$ cat src/rtl/ifetch_pkg.sv
// Shared constants and the fetch-buffer entry layout for the instruction fetch stage.
package ifetch_pkg;

    localparam logic [31:0] RstPC    = 32'h0000_0000;
    localparam logic [31:0] ZeroWord = 32'h0000_0000;
    localparam logic [31:0] INST_NOP = 32'h0000_0013;

    typedef struct packed {
        logic        fault;
        logic [31:0] addr;
        logic [31:0] inst;
    } fetch_entry_t;

    function automatic logic [31:0] word_align(input logic [31:0] a);
        return a & 32'hFFFF_FFFC;
    endfunction

endpackage

$ cat src/rtl/ifetch_if.sv
// Instruction bus, redirect and decode handshake bundle for ifetch.
// ibus_err_i exists only when IFETCH_FAULT_EN is defined.
interface ifetch_if;

    logic        ibus_req_o;
    logic [31:0] ibus_addr_o;
    logic        ibus_gnt_i;
    logic        ibus_rvalid_i;
    logic [31:0] ibus_rdata_i;
`ifdef IFETCH_FAULT_EN
    logic        ibus_err_i;
`endif
    logic        redirect_i;
    logic [31:0] redirect_pc_i;
    logic        inst_valid_o;
    logic [31:0] inst_o;
    logic [31:0] addr_o;
    logic        fault_o;
    logic        inst_ready_i;

    modport master (
        output ibus_req_o, ibus_addr_o,
        input  ibus_gnt_i, ibus_rvalid_i, ibus_rdata_i,
`ifdef IFETCH_FAULT_EN
        input  ibus_err_i,
`endif
        input  redirect_i, redirect_pc_i, inst_ready_i,
        output inst_valid_o, inst_o, addr_o, fault_o
    );

    modport slave (
        input  ibus_req_o, ibus_addr_o,
        output ibus_gnt_i, ibus_rvalid_i, ibus_rdata_i,
`ifdef IFETCH_FAULT_EN
        output ibus_err_i,
`endif
        output redirect_i, redirect_pc_i, inst_ready_i,
        input  inst_valid_o, inst_o, addr_o, fault_o
    );

endinterface

$ cat src/rtl/if_fifo.sv
// Small synchronous FIFO with a registered head; the head reads as zero while empty.
module if_fifo #(
    parameter int WIDTH = 65,
    parameter int DEPTH = 2
) (
    input  logic                         clk,
    input  logic                         rst,
    input  logic                         flush,
    input  logic                         push,
    input  logic [WIDTH-1:0]             din,
    input  logic                         pop,
    output logic [WIDTH-1:0]             dout,
    output logic                         full,
    output logic                         empty,
    output logic [$clog2(DEPTH+1)-1:0]   count
);

    localparam int PW = $clog2(DEPTH);
    localparam int CW = $clog2(DEPTH + 1);

    logic [WIDTH-1:0] mem [DEPTH];
    logic [PW-1:0]    wr_ptr;
    logic [PW-1:0]    rd_ptr;
    logic [CW-1:0]    cnt;
    logic             push_ok;
    logic             pop_ok;

    assign empty   = (cnt == '0);
    assign full    = (cnt == CW'(DEPTH));
    assign count   = cnt;
    assign pop_ok  = pop & ~empty;
    // A full FIFO may accept a push in the same cycle its head is popped.
    assign push_ok = push & (~full | pop_ok);
    assign dout    = empty ? '0 : mem[rd_ptr];

    always_ff @(posedge clk) begin
        if (rst || flush) begin
            wr_ptr <= '0;
            rd_ptr <= '0;
            cnt    <= '0;
        end else begin
            if (push_ok) wr_ptr <= wr_ptr + 1'b1;
            if (pop_ok)  rd_ptr <= rd_ptr + 1'b1;
            cnt <= cnt + CW'(push_ok) - CW'(pop_ok);
        end
    end

    always_ff @(posedge clk) begin
        if (push_ok) mem[wr_ptr] <= din;
    end

endmodule

$ cat src/rtl/ifetch.sv
// RV32I fetch stage: PC, in-order word fetch, instruction buffer and redirect flush.
// IFETCH_FAULT_EN adds ibus_err_i, fault entries and the halted state.
module ifetch
    import ifetch_pkg::*;
#(
    parameter logic [31:0] RESET_PC = RstPC,
    parameter int          DEPTH    = 2
) (
    input logic      clk,
    input logic      rst,
    ifetch_if.master bus
);

    localparam int CW = $clog2(DEPTH + 1);
    localparam int DW = CW + 2;

    logic [31:0]   pc;
    logic [CW-1:0] outst;
    logic [DW-1:0] discard;
    logic          halted;
    logic          grant;
    logic          accept;
    logic          pop;
    logic          fault_hit;
    logic [CW:0]   occ;

    fetch_entry_t  fe_din;
    fetch_entry_t  fe_dout;
    logic          fe_empty;
    logic          fe_full;
    logic [CW-1:0] fe_count;
    logic [31:0]   aq_dout;
    logic          aq_empty;
    logic          aq_full;
    logic [CW-1:0] aq_count;

    assign pop    = bus.inst_valid_o & bus.inst_ready_i & ~bus.redirect_i;
    assign occ    = {1'b0, outst} + {1'b0, fe_count} - {{CW{1'b0}}, pop};
    assign grant  = bus.ibus_req_o & bus.ibus_gnt_i;
    // Responses still owed to a flushed fetch stream are swallowed first.
    assign accept = bus.ibus_rvalid_i & (discard == '0);

    assign bus.ibus_req_o  = ~rst & ~bus.redirect_i & ~halted & (occ < (CW+1)'(DEPTH));
    assign bus.ibus_addr_o = pc;

`ifdef IFETCH_FAULT_EN
    assign fault_hit   = accept & bus.ibus_err_i;
    assign bus.fault_o = fe_dout.fault;

    always_ff @(posedge clk) begin
        if (rst || bus.redirect_i) halted <= 1'b0;
        else if (fault_hit)        halted <= 1'b1;
    end
`else
    assign fault_hit   = 1'b0;
    assign bus.fault_o = 1'b0;
    assign halted      = 1'b0;
`endif

    assign fe_din.fault = fault_hit;
    assign fe_din.addr  = aq_dout;
    assign fe_din.inst  = fault_hit ? INST_NOP : bus.ibus_rdata_i;

    assign bus.inst_valid_o = ~fe_empty;
    assign bus.inst_o       = fe_dout.inst;
    assign bus.addr_o       = fe_dout.addr;

    always_ff @(posedge clk) begin
        if (rst) begin
            pc      <= RESET_PC;
            outst   <= '0;
            discard <= '0;
        end else if (bus.redirect_i) begin
            pc      <= word_align(bus.redirect_pc_i);
            outst   <= '0;
            discard <= discard + DW'(outst) + DW'(grant) - DW'(bus.ibus_rvalid_i);
        end else if (fault_hit) begin
            if (grant) pc <= pc + 32'd4;
            outst   <= '0;
            discard <= DW'(outst) + DW'(grant) - DW'(1);
        end else begin
            if (grant) pc <= pc + 32'd4;
            outst <= outst + CW'(grant) - CW'(accept);
            if (bus.ibus_rvalid_i && discard != '0) discard <= discard - 1'b1;
        end
    end

    if_fifo #(
        .WIDTH ($bits(fetch_entry_t)),
        .DEPTH (DEPTH)
    ) u_inst_fifo (
        .clk   (clk),
        .rst   (rst),
        .flush (bus.redirect_i),
        .push  (accept),
        .din   (fe_din),
        .pop   (pop),
        .dout  (fe_dout),
        .full  (fe_full),
        .empty (fe_empty),
        .count (fe_count)
    );

    // Addresses of granted requests, matched to responses in order.
    if_fifo #(
        .WIDTH (32),
        .DEPTH (DEPTH)
    ) u_addr_q (
        .clk   (clk),
        .rst   (rst),
        .flush (bus.redirect_i | fault_hit),
        .push  (grant),
        .din   (pc),
        .pop   (accept),
        .dout  (aq_dout),
        .full  (aq_full),
        .empty (aq_empty),
        .count (aq_count)
    );

    logic unused_ok;
    assign unused_ok = &{1'b0, fe_full, aq_full, aq_empty, aq_count, fe_dout.fault};

    assert property (@(posedge clk) disable iff (rst)
        bus.ibus_rvalid_i |-> (outst != '0 || discard != '0));

endmodule

$ cat src/flat_wrapper.sv
// flat-port wrapper written by rule: the top's interface ports become plain ports
module ifetch_flat import ifetch_pkg::*;
#(
    parameter logic [31:0] RESET_PC = RstPC,
    parameter int          DEPTH    = 2
)
  (clk, rst, bus_ibus_req_o, bus_ibus_addr_o, bus_ibus_gnt_i, bus_ibus_rvalid_i, bus_ibus_rdata_i, bus_redirect_i, bus_redirect_pc_i, bus_inst_ready_i, bus_inst_valid_o, bus_inst_o, bus_addr_o, bus_fault_o);
  ifetch_if bus_i ();
  input logic clk;
  input logic rst;
  output wire logic [$bits(bus_i.ibus_req_o)-1:0] bus_ibus_req_o;
  output wire logic [$bits(bus_i.ibus_addr_o)-1:0] bus_ibus_addr_o;
  input wire logic [$bits(bus_i.ibus_gnt_i)-1:0] bus_ibus_gnt_i;
  input wire logic [$bits(bus_i.ibus_rvalid_i)-1:0] bus_ibus_rvalid_i;
  input wire logic [$bits(bus_i.ibus_rdata_i)-1:0] bus_ibus_rdata_i;
  input wire logic [$bits(bus_i.redirect_i)-1:0] bus_redirect_i;
  input wire logic [$bits(bus_i.redirect_pc_i)-1:0] bus_redirect_pc_i;
  input wire logic [$bits(bus_i.inst_ready_i)-1:0] bus_inst_ready_i;
  output wire logic [$bits(bus_i.inst_valid_o)-1:0] bus_inst_valid_o;
  output wire logic [$bits(bus_i.inst_o)-1:0] bus_inst_o;
  output wire logic [$bits(bus_i.addr_o)-1:0] bus_addr_o;
  output wire logic [$bits(bus_i.fault_o)-1:0] bus_fault_o;
  assign bus_ibus_req_o = bus_i.ibus_req_o;
  assign bus_ibus_addr_o = bus_i.ibus_addr_o;
  assign bus_i.ibus_gnt_i = bus_ibus_gnt_i;
  assign bus_i.ibus_rvalid_i = bus_ibus_rvalid_i;
  assign bus_i.ibus_rdata_i = bus_ibus_rdata_i;
  assign bus_i.redirect_i = bus_redirect_i;
  assign bus_i.redirect_pc_i = bus_redirect_pc_i;
  assign bus_i.inst_ready_i = bus_inst_ready_i;
  assign bus_inst_valid_o = bus_i.inst_valid_o;
  assign bus_inst_o = bus_i.inst_o;
  assign bus_addr_o = bus_i.addr_o;
  assign bus_fault_o = bus_i.fault_o;
  ifetch #(.RESET_PC(RESET_PC), .DEPTH(DEPTH)) u_core (.clk(clk), .rst(rst), .bus(bus_i));
endmodule
$ cat config.mk
export PLATFORM = ihp-sg13g2
export DESIGN_NAME = ifetch_flat
export DESIGN_NICKNAME = d
export VERILOG_FILES = /design/src/rtl/ifetch_pkg.sv /design/src/rtl/ifetch_if.sv /design/src/rtl/if_fifo.sv /design/src/rtl/ifetch.sv /design/src/flat_wrapper.sv
export SDC_FILE = /design/constraint.sdc
export NUM_CORES = 1
export LEC_CHECK = 0
export BUFFER_PORTS_ARGS = -buffer_cell sg13g2_buf_4
export CAP_MARGIN = 20
export CORE_MARGIN = 24
export CORE_UTILIZATION = 35
export DETAILED_ROUTE_END_ITERATION = 7
export PLACE_DENSITY = 0.5
export RECOVER_POWER = 25
export SLEW_MARGIN = 20
export SYNTH_ARGS = -nofsm -noshare
export SYNTH_HDL_FRONTEND = slang
export SYNTH_SLANG_ARGS = --single-unit
export TNS_END_PERCENT = 30
$ cat constraint.sdc
create_clock -name clk -period 4.5 [get_ports clk]
set_input_delay 0.9 -clock clk [delete_from_list [all_inputs] [get_ports clk]]
set_output_delay 0.9 -clock clk [all_outputs]
set_load 0.05 [all_outputs]
==> results of run 1 <==
sequential cells by signal, indices dropped and copies added, names as in the netlist, named ones only:
| register | cells |
|---|---|
| u_core.outst | 2 |
| u_core.bus.ibus_addr_o | 30 |
| u_core.u_addr_q.rd_ptr | 1 |
| u_core.u_inst_fifo.mem | 124 |
| u_core.u_inst_fifo.wr_ptr | 1 |
| u_core.u_inst_fifo.count | 2 |
| u_core.u_inst_fifo.rd_ptr | 1 |
| u_core.discard | 4 |
| u_core.u_addr_q.wr_ptr | 1 |
| u_core.u_addr_q.mem | 60 |
| u_core.u_addr_q.count | 2 |
through the flow:
step                total power (µW)  area [µm²]  hold slack [ns]
floorplan                       4000       23000            0.262
global placement                4170       24800            0.271
detailed placement              4180       24800            0.276
CTS                             6000       26500            0.283
global route                    6160       26200            0.294
finish                          5940       26200            0.280
cell type report:
type / count / share of cell area
Sequential cell: 230 / 0.430
Multi-Input combinational cell: 793 / 0.329
Timing Repair Buffer: 264 / 0.108
Tie cell: 235 / 0.0652
Clock buffer: 41 / 0.0636
Inverter: 19 / 0.00395
Clock inverter: 1 / 0.000277
cells in the mapped netlist, types with 12 or more instances:
cell type    n
a21oi_1    104
a22oi_1     13
and3_1      12
buf_1       64
buf_4       23
dfrbpq_1   230
inv_1       19
mux2_1     166
nand2_1    189
nand2b_1    69
nand3_1     14
nor2_1      35
nor3_1      19
nor4_1      12
o21ai_1     89
placed cells by master, fill, tap and decap left out, drive strengths merged:
cell and instances:
nor2b 9, or3 1, buf 305, inv 20, and3 12, xnor2 8
nand4 10, o21ai 89, nor4 14, nand3 14, and4 6, nand3b 2
nor3 23, a21oi 106, dfrbpq 230, and2 4, a21o 5, nor2 35
tiehi 230, tielo 5, or2 4, a22oi 13, xor2 3, a221oi 7
nand2 191, nand2b 71, mux2 166
tightest hold or removal path, cell delays in order (launching register included):
cell	delay, ns
dfrbpq_1	0.17
nand2_1	0.03
o21ai_1	0.04
per-layer routing:
metal | wire length [µm] | vias to the layer above | global-route usage | share of wire
Metal5 | 0 | - | 0 | 0
Metal4 | 559 | 0 | 0 | 0.013
Metal3 | 20700 | 85 | 0.113 | 0.50
Metal2 | 20200 | 3920 | 0.136 | 0.49
Metal1 | - | 4750 | - | -
power groups by stage:
stage	registers [µW]	clock network [µW]	logic, µW
after floorplan	3460	0	545
after global placement	3490	0	685
after detailed placement	3490	0	693
after CTS	3470	1840	701
after global routing	3490	1910	753
final	3460	1800	680
logic make-up after synthesis:
logic type / count (synthesis)
and+or+nand+nor: 396
DFF: 230
AOI/OAI and AO/OA: 220
muxes: 166
buffers and inverters: 130
xor gates and xnor gates: 11
other: 2
final timing paths:
check                                      from                       endpoint  slack [ns]  depth (start not counted)
hold reg to reg   u_core.u_inst_fifo.mem[0][34]  u_core.u_inst_fifo.mem[0][34]        0.28                          2
setup reg to reg              u_core.discard[0]      u_core.u_addr_q.mem[0][2]        1.85                          8
setup / recovery              bus_ibus_rvalid_i      u_core.u_addr_q.mem[0][2]        1.34                          9
hold / removal    u_core.u_inst_fifo.mem[0][34]  u_core.u_inst_fifo.mem[0][34]        0.28                          2
==> results.yml, run 1 <==
setup_path:
  crit_top_cell: "buf_1"
  slowest_stage: "nor4_1"
  cp_max_fo: 8
  path_buf_inv: 3
  path_cells: "buf_1, nand2b_1, nor4_1, nor3_2, nor3_1, nor2b_2, buf_1, buf_1, mux2_1"
  cp_top_family: "simple AND/OR/NAND/NOR gates"
  start_kind: "primary input"
  critPathRequiredTime_ns: 4.67
  cp.arrival_ns: 3.33
  crit_path_end_kind: "register"
  cpPeakStageDelay_ns: 0.67
  critPathKind: "primary input to register"
sta:
  min_period_over_period: 0.702
  finalWorstSetupSlack_ns: 1.34
  max_slew.worst_pin.slew_ns: 0.826
  fin_worst_skew_ns: 0.00991
  drv_fanout: 0
  max_freq_ghz: 0.316
  fin_crit_ns: 3.16
  setup_viol: 0
  drv_slew: 0
  maxSlewHeadroom: 0.671
  final.setup.tns_ns: 0
  rsz0062_at_grt: "no"
  hold_viol_final: 0
final_layout:
  n_antenna_cell: 0
  area_delta_synth_final_pct: 22.6
  fin_nets: 1651
  fillCellCount: 3606
  drive_gt1_frac: 0.110
  instances_no_fill: 1583
  utilization: 0.439
  multi_input_area_um2: 8600
  regArea_um2: 11300
detailed_routing:
  ant_nets: 0
  via_per_inst: 5.53
  vias: 8755
  first_iter_violations: 387
  firstDrtPassIters: 5
  drc_errors: 0
  wirelength_mm: 41.5
  routedWlPerCell_um: 26.2
pwr:
  swShare: 0.185
  switchingPower_uw: 1100
  pwr-share-seq: 0.582
  clkPwrFrac: 0.303
  power_leakage_uw: 2.24
  combinationalPowerShare: 0.114
  peakVddDrop_mv: 3.90
  p_int_uw: 4840
  p_per_area_nw_per_um2: 227
global_route:
  grt_max_degree: 9
  grt_pass1_wl_mm: 63.0
  grt_use_total: 0.0619
  globalRouteOverflowTotal: 0
  antenna_found_initial: 0
  grt_pass1_vias: 9366
cts:
  cts_sinks: 230
  clockRootBuffer: "buf_8"
  cts_resized: 0
  clockBufferDepth: 3
  clk_latency_ns: 0.29
  htree_num_levels: 3
  cts_tree: "built"
  clk_pin_slew_ns: 0.02
  postCtsSetupRepairBufs: 0
  postCtsHoldBufs: 0
  cts_buffers: 38
logic_synthesis:
  synth-simple-area-share: 0.159
  syn_area_per_cell_um2: 18.5
  synth_warnings: 1
  synth.top_cell.area_share: 0.528
  synth_xor_area_frac: 0.00748
  synth_comb_area_leader: "simple AND/OR/NAND/NOR gates"
  synth_ff_type: "dfrbpq_1"
  synth_compound_area_frac: 0.0977
  ys_ff_latch: 230
  yosysSeqAreaShare: 0.528
  syn_inst: 1155
  yosysTopAreaCell: "dfrbpq_1"
  synth_cell_types: 37
  synthTopCellsByArea: "dfrbpq_1, mux2_1, nand2_1, a21oi_1, o21ai_1"
  mappedNetlistArea_um2: 21400
  synth.mux.area_fraction: 0.141
placement:
  portBuffers: 161
  pre_cts_slack_ns: 1.41
  dp_hpwl_mm: 32.4
  gp_congestion: 0.508
  placed_cells: 1541
floorplanning:
  floorplan.initialDensity: 0.358
  dieHeight_um: 295
  ios: 169
  tap_cells: 0
  core-area_um2: 59700
  rows: 64
  dieArea_um2: 87000
  die_x_um: 295
min_path:
  hold_path.class: "register to register"
run:
  drv_cap: 0
run_status:
  status: "completed"
(Power assumes the default switching activity.)
==> run 2: changes to the inputs <==
==> constraint.sdc (replaced) <==
create_clock -name clk -period 3.3 [get_ports clk]
set_input_delay 0.66 -clock clk [delete_from_list [all_inputs] [get_ports clk]]
set_output_delay 0.66 -clock clk [all_outputs]
set_load 0.05 [all_outputs]
==> results.yml, run 2 (synthesis results as in run 1) <==
run_status:
  status: "completed"
pwr:
  swShare: 0.184
  finalPower_uw: 8090
  p_per_area_nw_per_um2: 309
  switchingPower_uw: 1490
  combinationalPowerShare: 0.115
  power_leakage_uw: 2.23
  clkPwrFrac: 0.302
  peakVddDrop_mv: 4.39
  p_int_uw: 6610
  pwr-share-seq: 0.583
min_path:
  hold_start: "u_core.u_inst_fifo.mem[1][48]"
  hold_path.class: "register to register"
  min_path_cells: 2
  hold_end: "u_core.u_inst_fifo.mem[1][48]"
final_layout:
  area_delta_synth_final_pct: 22.9
  n_antenna_cell: 0
  design_area_um2: 26200
  fin_nets: 1656
  final_cell_mix: "dfrbpq_1, tiehi, nand2_1"
  drive_gt1_frac: 0.112
  largest_register: "u_core.u_inst_fifo.mem"
  fillCellCount: 3632
  largest_reg_flops: 124
setup_path:
  cp_top_family: "simple AND/OR/NAND/NOR gates"
  regToRegSetupSlack_ns: 0.98
  cp_max_fo: 7
  path_buf_inv: 3
  start_kind: "primary input"
  path_cells: "buf_1, nand2b_1, nor4_1, nor3_2, nor3_1, nor2b_1, buf_1, buf_1, mux2_1"
  critPathRequiredTime_ns: 3.47
  rr_worst_depth: 8
  crit_top_cell: "buf_1"
  slowest_stage: "nor4_1"
  cp.arrival_ns: 2.77
  r2r_end: "u_core.u_addr_q.mem[0][15]"
  cpPeakStageDelay_ns: 0.48
  r2r_start: "u_core.discard[0]"
  critPathKind: "primary input to register"
  crit_path_end_kind: "register"
detailed_routing:
  ant_nets: 0
  vias: 8596
  wl_metal3_mm: 20.7
  wirelength_mm: 41.8
  via_per_inst: 5.41
  routedWlPerCell_um: 26.3
  drc_errors: 0
  wl_metal2_mm: 20.9
  metal4WireLength_um: 222
  firstDrtPassIters: 4
  first_iter_violations: 337
sta:
  rsz0062_at_grt: "no"
  hold_ws_ns: 0.280
  setup_viol: 0
  final.setup.tns_ns: 0
  maxSlewHeadroom: 0.777
  min_period_over_period: 0.789
  max_slew.worst_pin.slew_ns: 0.560
  hold_viol_final: 0
  drv_fanout: 0
  finalWorstSetupSlack_ns: 0.696
  drv_slew: 0
  fin_crit_ns: 2.60
  fin_worst_skew_ns: 0.0100
  max_freq_ghz: 0.384
global_route:
  globalRouteOverflowTotal: 0
  antenna_found_initial: 0
  grt_pass1_vias: 9346
  grt_pass1_wl_mm: 63.2
  grt_use_total: 0.0627
  grt_max_degree: 9
placement:
  pre_cts_slack_ns: 0.887
  place_area_um2: 24900
  portBuffers: 161
  dp_hpwl_mm: 32.8
  gp_congestion: 0.510
run:
  drv_cap: 0
floorplanning:
  floorplan.initialDensity: 0.358
  dieHeight_um: 295
  tap_cells: 0
  die_x_um: 295
  core-area_um2: 59700
  ios: 169
  dieArea_um2: 87000
  rows: 64
cts:
  cts_tree: "built"
  clk_pin_slew_ns: 0.03
  postCtsSetupRepairBufs: 0
  postCtsHoldBufs: 0
  cts_buffers: 38
  clockBufferDepth: 3
  cts_resized: 0
  cts_sinks: 230
  clockRootBuffer: "buf_8"
  clk_latency_ns: 0.29
  htree_num_levels: 3
run 2: cell types whose count changed in the layout (fill, tap and decap cells not counted):
cell,delta
nand2b_2,+1
buf_2,+1
buf_1,+1
nand2b_1,-1
nor2b_2,-1
buf_4,+3
nor2b_1,+1
run 2: through the flow:
step,cells,util
2_1_floorplan,1388,-
3_3_place_gp,1546,0.416
3_5_place_dp,1546,0.416
4_1_cts,1588,0.444
5_1_grt,1588,0.440
6_report,1588,0.440
run 2: cell type report:
type | count | area [µm²] | area share
multi-input combinational | 793 | 8610 | 0.328
sequential | 230 | 11300 | 0.429
clock inverter | 1 | 7.26 | 0.000277
inverter | 19 | 103 | 0.00394
clock buffer | 41 | 1660 | 0.0634
timing repair buffer | 269 | 2880 | 0.110
tie | 235 | 1710 | 0.0650
run 2: worst reg2reg max path, delay by kind of cell (launching register included):
family,cells,stage delay (ns)
buf+inv,2,0.40
mux,1,0.20
flops,1,0.23
simple gates,5,1.38
run 2: worst max-delay path by stage:
stage | to | cells after the start | startpoint
final | u_core.u_addr_q.mem[0][15] | 9 | bus_ibus_rvalid_i
after global routing | u_core.u_addr_q.mem[0][15] | 9 | bus_ibus_rvalid_i
after CTS | bus_inst_o[27] | 7 | register
after detailed placement | u_core.u_inst_fifo.mem[0][29] | 8 | bus_ibus_rvalid_i
after global placement | u_core.u_inst_fifo.mem[0][27] | 8 | bus_ibus_rvalid_i
after floorplan | bus_ibus_req_o | 6 | bus_redirect_i
run 2: power groups by stage:
stage / Combinational [µW] / Clock, µW / Sequential (µW)
after floorplan: 743 / 0 / 4720
after global placement: 943 / 0 / 4750
after detailed placement: 951 / 0 / 4760
after CTS: 961 / 2500 / 4730
after global routing: 1040 / 2610 / 4760
final: 933 / 2450 / 4710
run 2: per-layer routing:
| metal | vias to the layer above | GRT usage | share of wire |
|---|---|---|---|
| Metal5 | - | 0 | 0 |
| Metal4 | 0 | 0 | 0.0053 |
| Metal3 | 39 | 0.113 | 0.50 |
| Metal2 | 3809 | 0.140 | 0.50 |
| Metal1 | 4748 | - | - |
==> run 3: changes to the inputs <==
==> constraint.sdc (replaced) <==
create_clock -name clk -period 2.6 [get_ports clk]
set_input_delay 0.52 -clock clk [delete_from_list [all_inputs] [get_ports clk]]
set_output_delay 0.52 -clock clk [all_outputs]
set_load 0.05 [all_outputs]
==> results.yml, run 3 (synthesis results as in run 1) <==
sta:
  max_freq_ghz: 0.434
  setup_viol: 0
  max_slew.worst_pin.slew_ns: 0.603
  fin_crit_ns: 2.31
  rsz0062_at_grt: "no"
  maxSlewHeadroom: 0.759
  hold_viol_final: 0
  finalWorstSetupSlack_ns: 0.295
  drv_slew: 0
  drv_fanout: 0
  final.setup.tns_ns: 0
  min_period_over_period: 0.887
  fin_worst_skew_ns: 0.00612
placement:
  pre_cts_slack_ns: 0.383
  dp_hpwl_mm: 32.9
  portBuffers: 161
  gp_congestion: 0.505
pwr:
  switchingPower_uw: 1890
  swShare: 0.184
  pwr-share-seq: 0.581
  p_per_area_nw_per_um2: 391
  clkPwrFrac: 0.303
  power_leakage_uw: 2.23
  p_int_uw: 8390
  combinationalPowerShare: 0.115
  peakVddDrop_mv: 7.65
floorplanning:
  tap_cells: 0
  rows: 64
  die_x_um: 295
  dieHeight_um: 295
  core-area_um2: 59700
  dieArea_um2: 87000
  floorplan.initialDensity: 0.358
  ios: 169
run_status:
  status: "completed"
detailed_routing:
  first_iter_violations: 304
  ant_nets: 0
  wirelength_mm: 42.1
  firstDrtPassIters: 4
  routedWlPerCell_um: 26.4
  via_per_inst: 5.44
  vias: 8678
  drc_errors: 0
final_layout:
  fillCellCount: 3608
  area_delta_synth_final_pct: 23.3
  fin_nets: 1662
  largest_register: "u_core.u_inst_fifo.mem"
  drive_gt1_frac: 0.118
  n_antenna_cell: 0
  final_cell_mix: "dfrbpq_1, tiehi, nand2_1"
  largest_reg_flops: 124
global_route:
  globalRouteOverflowTotal: 0
  antenna_found_initial: 0
  grt_max_degree: 9
  grt_pass1_wl_mm: 63.3
  grt_use_total: 0.0628
  grt_pass1_vias: 9243
min_path:
  hold_path.class: "register to register"
cts:
  postCtsSetupRepairBufs: 0
  cts_tree: "built"
  clk_latency_ns: 0.29
  clockBufferDepth: 3
  cts_sinks: 230
  cts_resized: 0
  clk_pin_slew_ns: 0.02
  postCtsHoldBufs: 0
  clockRootBuffer: "buf_8"
  htree_num_levels: 3
  cts_buffers: 38
setup_path:
  slowest_stage: "nor4_1"
  path_buf_inv: 2
  cp.arrival_ns: 2.48
  path_cells: "buf_1, nand2b_2, nor4_1, nor3_2, nor3_1, nor2b_1, buf_4, mux2_1"
  start_kind: "primary input"
  critPathRequiredTime_ns: 2.77
  cpPeakStageDelay_ns: 0.49
  cp_top_family: "simple AND/OR/NAND/NOR gates"
  cp_max_fo: 8
  crit_path_end_kind: "register"
  critPathKind: "primary input to register"
run:
  drv_cap: 0
==> run 3: power groups by stage <==
stage	sequential (µW)	combinational [µW]	clock, µW
2_1_floorplan	5990	943	0
3_3_place_gp	6030	1200	0
3_5_place_dp	6040	1210	0
4_1_cts	6000	1220	3200
5_1_grt	6040	1310	3330
6_report	5980	1190	3120
==> run 3: metal layers <==
metal	global-route usage	routed length [µm]	up-vias	part of all wire
Metal1	-	-	4780	-
Metal2	0.141	20700	3832	0.49
Metal3	0.112	21000	66	0.50
Metal4	0.000795	371	0	0.0088
Metal5	0	0	-	0
==> run 3: final cells by class <==
cell class | instances | area, µm² | area share
multi-input combinational | 793 | 8610 | 0.327
clock inverter | 1 | 7.26 | 0.000276
clock buffer | 41 | 1660 | 0.0632
sequential | 230 | 11300 | 0.428
tie | 235 | 1710 | 0.0648
inverter | 19 | 103 | 0.00393
timing repair buffer | 275 | 2960 | 0.113
==> run 3: worst register-to-register path, delay by kind of cell (launching register included) <==
family        cells  stage delay [ns]
buf+inv           1             0.27
mux               1             0.18
simple gates      5             1.41
flops             1             0.23
==> run 3: worst paths after layout <==
check	to	start	cells after the start	slack, ns
worst min-delay path	u_core.u_inst_fifo.mem[1][61]	u_core.u_inst_fifo.mem[1][61]	2	0.28
worst max-delay path	u_core.u_addr_q.mem[0][25]	bus_ibus_rvalid_i	8	0.29
worst max register to register	u_core.u_addr_q.mem[0][25]	u_core.discard[0]	7	0.39
worst min register to register	u_core.u_inst_fifo.mem[1][61]	u_core.u_inst_fifo.mem[1][61]	2	0.28
==> run 3: per-stage QoR <==
stage | std cells | utilization | hold slack, ns | instance area [µm²] | power [µW]
after floorplan | 1388 | - | 0.262 | 23000 | 6930
after global placement | 1552 | 0.417 | 0.271 | 24900 | 7230
after detailed placement | 1552 | 0.417 | 0.275 | 24900 | 7240
after CTS | 1594 | 0.445 | 0.283 | 26600 | 10400
after global routing | 1594 | 0.441 | 0.292 | 26300 | 10700
final | 1594 | 0.441 | 0.280 | 26300 | 10300
